## src/rtl/reorder_buffer_if.sv

```systemverilog
// Reorder buffer channels: allocate/commit from the ROB stage, result from writeback, operand lookups from issue.
// Master drives requests; slave is the buffer. Back-pressure is exposed through can_write and can_commit.
interface reorder_buffer_if #(
    parameter int ADDR_WIDTH     = 4,
    parameter int DATA_WIDTH     = 32,
    parameter int REG_ADDR_WIDTH = 5,
    parameter int EXC_WIDTH      = 4
);
    logic                      flush;

    logic                      write_en;
    logic                      can_write;
    logic [ADDR_WIDTH-1:0]     write_addr;
    logic                      write_reg_write_en;
    logic [REG_ADDR_WIDTH-1:0] write_reg_write_addr;
    logic [EXC_WIDTH-1:0]      write_exception_type;
    logic                      write_is_delayslot;
    logic [DATA_WIDTH-1:0]     write_pc;

    logic                      commit_en;
    logic                      can_commit;
    logic                      commit_reg_write_en;
    logic [REG_ADDR_WIDTH-1:0] commit_reg_write_addr;
    logic [DATA_WIDTH-1:0]     commit_reg_write_data;
    logic [EXC_WIDTH-1:0]      commit_exception_type;
    logic                      commit_is_delayslot;
    logic [DATA_WIDTH-1:0]     commit_pc;

    logic                      result_en;
    logic [ADDR_WIDTH-1:0]     result_addr;
    logic [DATA_WIDTH-1:0]     result_data;
    logic [EXC_WIDTH-1:0]      result_exception_type;

    logic [ADDR_WIDTH-1:0]     read_addr_1;
    logic [ADDR_WIDTH-1:0]     read_addr_2;
    logic                      read_ready_1;
    logic                      read_ready_2;
    logic [DATA_WIDTH-1:0]     read_data_1;
    logic [DATA_WIDTH-1:0]     read_data_2;

    modport master (
        output flush,
        output write_en, write_reg_write_en, write_reg_write_addr,
        output write_exception_type, write_is_delayslot, write_pc,
        input  can_write, write_addr,
        output commit_en,
        input  can_commit, commit_reg_write_en, commit_reg_write_addr,
        input  commit_reg_write_data, commit_exception_type, commit_is_delayslot, commit_pc,
        output result_en, result_addr, result_data, result_exception_type,
        output read_addr_1, read_addr_2,
        input  read_ready_1, read_ready_2, read_data_1, read_data_2
    );

    modport slave (
        input  flush,
        input  write_en, write_reg_write_en, write_reg_write_addr,
        input  write_exception_type, write_is_delayslot, write_pc,
        output can_write, write_addr,
        input  commit_en,
        output can_commit, commit_reg_write_en, commit_reg_write_addr,
        output commit_reg_write_data, commit_exception_type, commit_is_delayslot, commit_pc,
        input  result_en, result_addr, result_data, result_exception_type,
        input  read_addr_1, read_addr_2,
        output read_ready_1, read_ready_2, read_data_1, read_data_2
    );
endinterface

```

## src/rtl/reorder_buffer.sv

```systemverilog
// Circular in-flight instruction queue; state updates one cycle after the request, reads/status are combinational.
// Back-pressure: writes blocked while full (no same-cycle reuse of a committing slot); commit only when head is done.
module reorder_buffer #(
    parameter int ADDR_WIDTH     = 4,
    parameter int DATA_WIDTH     = 32,
    parameter int REG_ADDR_WIDTH = 5,
    parameter int EXC_WIDTH      = 4
) (
    input  logic               clk,
    input  logic               rst,
    reorder_buffer_if.slave    bus
);
    localparam int DEPTH = 2 ** ADDR_WIDTH;
    localparam logic [ADDR_WIDTH:0] PTR_ONE = 1;

    typedef struct packed {
        logic                      reg_write_en;
        logic [REG_ADDR_WIDTH-1:0] reg_write_addr;
        logic [DATA_WIDTH-1:0]     data;
        logic [EXC_WIDTH-1:0]      exception_type;
        logic                      is_delayslot;
        logic [DATA_WIDTH-1:0]     pc;
    } entry_t;

    entry_t              entries [DEPTH];
    logic [DEPTH-1:0]    valid;
    logic [DEPTH-1:0]    done;
    logic [ADDR_WIDTH:0] head;
    logic [ADDR_WIDTH:0] tail;

    logic [ADDR_WIDTH-1:0] head_idx;
    logic [ADDR_WIDTH-1:0] tail_idx;
    logic                  empty;
    logic                  full;
    logic                  do_write;
    logic                  do_commit;
    logic                  do_result;
    entry_t                head_entry;

    assign head_idx  = head[ADDR_WIDTH-1:0];
    assign tail_idx  = tail[ADDR_WIDTH-1:0];
    assign empty     = (head == tail);
    assign full      = (head_idx == tail_idx) && (head[ADDR_WIDTH] != tail[ADDR_WIDTH]);
    assign do_write  = bus.write_en && !full;
    assign do_commit = bus.commit_en && bus.can_commit;
    assign do_result = bus.result_en && valid[bus.result_addr];
    assign head_entry = entries[head_idx];

    assign bus.can_write  = !full;
    assign bus.write_addr = tail_idx;
    assign bus.can_commit = valid[head_idx] && done[head_idx];

    assign bus.commit_reg_write_en   = empty ? 1'b0 : head_entry.reg_write_en;
    assign bus.commit_reg_write_addr = empty ? '0   : head_entry.reg_write_addr;
    assign bus.commit_reg_write_data = empty ? '0   : head_entry.data;
    assign bus.commit_exception_type = empty ? '0   : head_entry.exception_type;
    assign bus.commit_is_delayslot   = empty ? 1'b0 : head_entry.is_delayslot;
    assign bus.commit_pc             = empty ? '0   : head_entry.pc;

    // Operand lookup sees an in-flight result in the same cycle it is written back.
    logic byp_1, byp_2, rdy_1, rdy_2;
    assign byp_1 = bus.result_en && (bus.result_addr == bus.read_addr_1) && valid[bus.read_addr_1];
    assign byp_2 = bus.result_en && (bus.result_addr == bus.read_addr_2) && valid[bus.read_addr_2];
    assign rdy_1 = valid[bus.read_addr_1] && done[bus.read_addr_1];
    assign rdy_2 = valid[bus.read_addr_2] && done[bus.read_addr_2];

    assign bus.read_ready_1 = byp_1 || rdy_1;
    assign bus.read_ready_2 = byp_2 || rdy_2;
    assign bus.read_data_1  = byp_1 ? bus.result_data : (rdy_1 ? entries[bus.read_addr_1].data : '0);
    assign bus.read_data_2  = byp_2 ? bus.result_data : (rdy_2 ? entries[bus.read_addr_2].data : '0);

    always_ff @(posedge clk) begin
        if (!rst) begin
            head  <= '0;
            tail  <= '0;
            valid <= '0;
            done  <= '0;
            for (int i = 0; i < DEPTH; i++) entries[i] <= '0;
        end else if (bus.flush) begin
            head  <= '0;
            tail  <= '0;
            valid <= '0;
            done  <= '0;
        end else begin
            if (do_result) begin
                entries[bus.result_addr].data <= bus.result_data;
                done[bus.result_addr]         <= 1'b1;
                // The earliest detected exception wins.
                if (entries[bus.result_addr].exception_type == '0)
                    entries[bus.result_addr].exception_type <= bus.result_exception_type;
            end
            if (do_write) begin
                entries[tail_idx] <= '{
                    reg_write_en:   bus.write_reg_write_en,
                    reg_write_addr: bus.write_reg_write_addr,
                    data:           '0,
                    exception_type: bus.write_exception_type,
                    is_delayslot:   bus.write_is_delayslot,
                    pc:             bus.write_pc
                };
                valid[tail_idx] <= 1'b1;
                done[tail_idx]  <= (bus.write_exception_type != '0);
                tail            <= tail + PTR_ONE;
            end
            if (do_commit) begin
                valid[head_idx] <= 1'b0;
                done[head_idx]  <= 1'b0;
                head            <= head + PTR_ONE;
            end
        end
    end
endmodule

```

## src/flat_wrapper.sv

```systemverilog
// flat-port wrapper written by rule: the top's interface ports become plain ports
module reorder_buffer_flat 
#(
    parameter int ADDR_WIDTH     = 4,
    parameter int DATA_WIDTH     = 32,
    parameter int REG_ADDR_WIDTH = 5,
    parameter int EXC_WIDTH      = 4
)
  (clk, rst, bus_flush, bus_write_en, bus_write_reg_write_en, bus_write_reg_write_addr, bus_write_exception_type, bus_write_is_delayslot, bus_write_pc, bus_can_write, bus_write_addr, bus_commit_en, bus_can_commit, bus_commit_reg_write_en, bus_commit_reg_write_addr, bus_commit_reg_write_data, bus_commit_exception_type, bus_commit_is_delayslot, bus_commit_pc, bus_result_en, bus_result_addr, bus_result_data, bus_result_exception_type, bus_read_addr_1, bus_read_addr_2, bus_read_ready_1, bus_read_ready_2, bus_read_data_1, bus_read_data_2);
  reorder_buffer_if #(.ADDR_WIDTH(ADDR_WIDTH), .DATA_WIDTH(DATA_WIDTH), .REG_ADDR_WIDTH(REG_ADDR_WIDTH), .EXC_WIDTH(EXC_WIDTH)) bus_i ();
  input  logic clk;
  input  logic rst;
  input wire logic [$bits(bus_i.flush)-1:0] bus_flush;
  input wire logic [$bits(bus_i.write_en)-1:0] bus_write_en;
  input wire logic [$bits(bus_i.write_reg_write_en)-1:0] bus_write_reg_write_en;
  input wire logic [$bits(bus_i.write_reg_write_addr)-1:0] bus_write_reg_write_addr;
  input wire logic [$bits(bus_i.write_exception_type)-1:0] bus_write_exception_type;
  input wire logic [$bits(bus_i.write_is_delayslot)-1:0] bus_write_is_delayslot;
  input wire logic [$bits(bus_i.write_pc)-1:0] bus_write_pc;
  output wire logic [$bits(bus_i.can_write)-1:0] bus_can_write;
  output wire logic [$bits(bus_i.write_addr)-1:0] bus_write_addr;
  input wire logic [$bits(bus_i.commit_en)-1:0] bus_commit_en;
  output wire logic [$bits(bus_i.can_commit)-1:0] bus_can_commit;
  output wire logic [$bits(bus_i.commit_reg_write_en)-1:0] bus_commit_reg_write_en;
  output wire logic [$bits(bus_i.commit_reg_write_addr)-1:0] bus_commit_reg_write_addr;
  output wire logic [$bits(bus_i.commit_reg_write_data)-1:0] bus_commit_reg_write_data;
  output wire logic [$bits(bus_i.commit_exception_type)-1:0] bus_commit_exception_type;
  output wire logic [$bits(bus_i.commit_is_delayslot)-1:0] bus_commit_is_delayslot;
  output wire logic [$bits(bus_i.commit_pc)-1:0] bus_commit_pc;
  input wire logic [$bits(bus_i.result_en)-1:0] bus_result_en;
  input wire logic [$bits(bus_i.result_addr)-1:0] bus_result_addr;
  input wire logic [$bits(bus_i.result_data)-1:0] bus_result_data;
  input wire logic [$bits(bus_i.result_exception_type)-1:0] bus_result_exception_type;
  input wire logic [$bits(bus_i.read_addr_1)-1:0] bus_read_addr_1;
  input wire logic [$bits(bus_i.read_addr_2)-1:0] bus_read_addr_2;
  output wire logic [$bits(bus_i.read_ready_1)-1:0] bus_read_ready_1;
  output wire logic [$bits(bus_i.read_ready_2)-1:0] bus_read_ready_2;
  output wire logic [$bits(bus_i.read_data_1)-1:0] bus_read_data_1;
  output wire logic [$bits(bus_i.read_data_2)-1:0] bus_read_data_2;
  assign bus_i.flush = bus_flush;
  assign bus_i.write_en = bus_write_en;
  assign bus_i.write_reg_write_en = bus_write_reg_write_en;
  assign bus_i.write_reg_write_addr = bus_write_reg_write_addr;
  assign bus_i.write_exception_type = bus_write_exception_type;
  assign bus_i.write_is_delayslot = bus_write_is_delayslot;
  assign bus_i.write_pc = bus_write_pc;
  assign bus_can_write = bus_i.can_write;
  assign bus_write_addr = bus_i.write_addr;
  assign bus_i.commit_en = bus_commit_en;
  assign bus_can_commit = bus_i.can_commit;
  assign bus_commit_reg_write_en = bus_i.commit_reg_write_en;
  assign bus_commit_reg_write_addr = bus_i.commit_reg_write_addr;
  assign bus_commit_reg_write_data = bus_i.commit_reg_write_data;
  assign bus_commit_exception_type = bus_i.commit_exception_type;
  assign bus_commit_is_delayslot = bus_i.commit_is_delayslot;
  assign bus_commit_pc = bus_i.commit_pc;
  assign bus_i.result_en = bus_result_en;
  assign bus_i.result_addr = bus_result_addr;
  assign bus_i.result_data = bus_result_data;
  assign bus_i.result_exception_type = bus_result_exception_type;
  assign bus_i.read_addr_1 = bus_read_addr_1;
  assign bus_i.read_addr_2 = bus_read_addr_2;
  assign bus_read_ready_1 = bus_i.read_ready_1;
  assign bus_read_ready_2 = bus_i.read_ready_2;
  assign bus_read_data_1 = bus_i.read_data_1;
  assign bus_read_data_2 = bus_i.read_data_2;
  reorder_buffer #(.ADDR_WIDTH(ADDR_WIDTH), .DATA_WIDTH(DATA_WIDTH), .REG_ADDR_WIDTH(REG_ADDR_WIDTH), .EXC_WIDTH(EXC_WIDTH)) u_core (.clk(clk), .rst(rst), .bus(bus_i));
endmodule
```

## config.mk

```make
export PLATFORM = ihp-sg13g2
export DESIGN_NAME = reorder_buffer_flat
export DESIGN_NICKNAME = d
export VERILOG_FILES = /design/src/rtl/reorder_buffer_if.sv /design/src/rtl/reorder_buffer.sv /design/src/flat_wrapper.sv
export SDC_FILE = /design/constraint.sdc
export NUM_CORES = 2
export LEC_CHECK = 0
export BUFFER_PORTS_ARGS = -buffer_cell sg13g2_buf_1
export CORE_AREA = 24 24 503 506
export DETAILED_ROUTE_END_ITERATION = 8
export DIE_AREA = 0 0 527 530
export PLACE_DENSITY = 0.83
export SLEW_MARGIN = 20
export SYNTH_ARGS = -nofsm -noshare
export SYNTH_HDL_FRONTEND = slang
export SYNTH_SLANG_ARGS = --single-unit
```

## constraint.sdc

```tcl
create_clock -name clk -period 3.1 [get_ports clk]
set_input_delay 0.155 -clock clk [delete_from_list [all_inputs] [get_ports clk]]
set_output_delay 0.155 -clock clk [all_outputs]
set_load 0.05 [all_outputs]
```

==> results by group <==
Route
  • Number of violations reported at the end of detailed-routing iteration 0: 6,859
  • Post-route ant nets: 0
  • First-pass iteration count of the detailed router: 6
  • Routed vias/inst: 7.37
  • DRC: 0
  • DR WL Metal4: 50.9 mm
  • Metal2 Routed Length: 169 mm
  • Top Metal Used: Metal5
  • Routed wirelength normalized by instance count: 40.0 um
  • Wire length on Metal3: 149 mm
  • Vias post-DR: 68,400
  • Overall routed net length: 372 mm

Timing
  • Headroom to the max-slew limit: 53.2%
  • Max Clk Rate: 0.358 GHz
  • Final critical-path share of the clock period: 90.1%
  • Post-Route Setup TNS: 0 ns
  • RSZ-0062 raised after global routing: no
  • Final number of max-transition violations: 0
  • Post-layout worst setup margin: 0.308 ns
  • Final hold slack: 0.115 ns
  • Setup-violating endpoint count in the final report: 0
  • Number of hold violations in the final report: 0
  • Pins over their fanout limit: 1
  • Period minus WS final: 2.79 ns
  • Measured slew at the worst slew-check pin: 1.17 ns
  • Max Clock Skew: 0.0140 ns

Synth
  • Mapped Avg Cell Area: 18.8 um^2
  • Synthesis Warnings: 1
  • Flops & latches, synth: 1,246
  • Leading cell type by number of instances after synthesis: sg13g2_nand2_1
  • Gate count after technology mapping: 7,278
  • Fraction of the yosys area taken by sequential cells: 44.7%
  • Largest area contributor in the synthesized netlist: sg13g2_dfrbpq_1
  • Count of cell types in the netlist: 45
  • Commonest cells in the synthesized netlist: sg13g2_nand2_1 (1,555), sg13g2_dfrbpq_1 (1,246), sg13g2_o21ai_1 (755), sg13g2_nand3_1 (725), sg13g2_mux4_1 (655)
  • Share of the synthesized area in the top cell type: 44.7%
  • Top area cells in the synthesized netlist: sg13g2_dfrbpq_1 (45%), sg13g2_mux4_1 (18%), sg13g2_nand2_1 (8.3%), sg13g2_o21ai_1 (5.0%), sg13g2_nand3_1 (4.8%)
  • Netlist area before placement: 137,000 um^2
  • Synth Flop Type: sg13g2_dfrbpq_1

Clock tree
  • Clk sinks: 1,246
  • Buffer cell driving the clock tree root: sg13g2_buf_16
  • Clock-pin slew on the worst setup and hold paths: 0.03 ns
  • Count of instances resized after the clock tree is built: 0
  • CTS buffer count: 205
  • CTS tree: done
  • Post-CTS Repair Setup Buffers: 0
  • Deepest level of the CTS H-tree: 5
  • Hold-fix buffers, CTS: 74
  • Worst-skew pair later-pin latency: 0.43 ns
  • Max Root-Sink Buffers: 4

Floorplan
  • Number of well taps: 0
  • Placement Rows: 126
  • Die area: 279,000 um^2
  • Top-level I/O count: 244
  • Starting density of the core: 59.9%
  • Area of the placeable core: 228,000 um^2
  • Die Span Y: 530 um
  • Die boundary width: 527 um

Worst setup path
  • Startpoint-to-endpoint class of the critical path: reg2out
  • Launching element type of the critical path: flip-flop
  • Data arrival time of the critical path: 2.64 ns
  • Largest fanout on the critical path: 8
  • Worst EP required: 2.94 ns
  • Element type at the critical path end: output port

Final layout
  • Combined area of the multi-input logic cells: 62,700 um^2
  • Layout cell share with drive strength beyond 1: 5.15%
  • Area Growth Syn to Fin: 14.2%
  • Number of filler cells placed in the layout: 9,737
  • Number of diodes: 0
  • Footprint of the flip-flops and latches: 61,000 um^2
  • Net total in the final layout: 9,374

Place
  • HPWL reported at the end of detailed placement: 275 mm
  • Routability congestion estimate: 0.580
  • Worst slack, placed: 0.532 ns
  • I/O Buffers: 243

GRT
  • First-pass GRT wire length: 536 mm
  • Pin count of the biggest net entering global routing: 17
  • Global-route total usage across every layer: 16.5%
  • Vias in the first global route: 64,100
  • Antenna violations before repair: 1
  • Remaining global-route overflow: 0

Outcome
  • Violated checks: max-fanout violations
  • Run status: finished with violations

Pwr
  • Power density over the cells: 247 nW/um^2
  • Leak Pwr: 5550 nW
  • Total Power: 38.5 mW
  • Maximum vdd ir drop: 19.0 mV

Min path
  • Kind of path behind the tightest hold check: in2reg

Job
  • Number of max-cap violations: 0
## layout make-up
class                      count  area share, %
clock buffer                 209           6.08
clock inverter                 1        0.00466
inverter                      82          0.290
multi-input combinational   5000           40.2
sequential                  1246           39.2
tie                         1246           5.80
timing repair buffer        1496           8.42
## layer usage
metal | GRT usage [%] | vias to the layer above
Metal1 | - | 30300
Metal2 | 40.7 | 32000
Metal3 | 23.8 | 5824
Metal4 | 3.59 | 260
Metal5 | 0.127 | -
## kinds of logic after synthesis
group	after synthesis	synth area share [%]
simple gates	2764	16.4
compound gates	1487	10.1
flops	1246	44.7
buf+inv	1031	9.33
mux	729	19.3
xor+xnor	20	0.213
other cells	1	0.00532
## per-stage QoR
step / area (um^2) / utilization (%) / cells
3_5_place_dp: 145000 / 63.7 / 8996
2_1_floorplan: 146000 / - / 8523
5_1_grt: 156000 / 68.4 / 9280
6_report: 156000 / 68.4 / 9280
3_3_place_gp: 145000 / 63.7 / 8996
4_1_cts: 156000 / 68.4 / 9280
## critical path, cell delays in order, from the launching register on
cell and delay (ns):
sg13g2_dfrbpq_1 0.54, sg13g2_buf_8 0.23, sg13g2_buf_1 0.26, sg13g2_buf_1 0.36, sg13g2_mux4_1 0.33, sg13g2_mux4_1 0.21, sg13g2_nor2b_1 0.09, sg13g2_buf_1 0.18
## final timing paths
kind | startpoint | end | slack (ns) | cells past startpoint
worst max-delay path | flip-flop | bus_commit_reg_write_data[22] | 0.31 | 7
worst min-delay path | bus_flush | u_core.tail[0] | 0.12 | 3
worst max register to register | u_core.tail[3] | u_core.entries[8][55] | 0.48 | 7
worst min register to register | u_core.entries[12][32] | u_core.entries[12][32] | 0.29 | 2
## where the power goes
| group | switching, mW | internal, mW |
|---|---|---|
| sequential | 0.0313 | 21.9 |
| clock | 5.11 | 9.81 |
| combinational | 1.03 | 0.675 |
## placed cells by master, fill, tap and decap left out, drive strengths merged
cell and instances:
nand3b 7, dlygate4sd3 74, xor2 7, nand2b 63, nor3 35, and4 6, inv 83, nand3 725
buf 1631, dfrbpq 1246, nand2 1565, a221oi 11, mux4 655, o21ai 755, nor2 148, and3 6
nand4 16, a22oi 69, nor2b 106, or2 9, xnor2 13, tiehi 1246, nor4 25, mux2 74
or3 5, and2 43, a21oi 627, a21o 25, or4 5
## registers in the layout (all words and copies together), names as in the netlist, named ones only
name	flops
u_core.done	16
u_core.head	5
u_core.tail	5
u_core.entries	1200
u_core.valid	16
No activity file was read; power rests on OpenSTA's default activity.
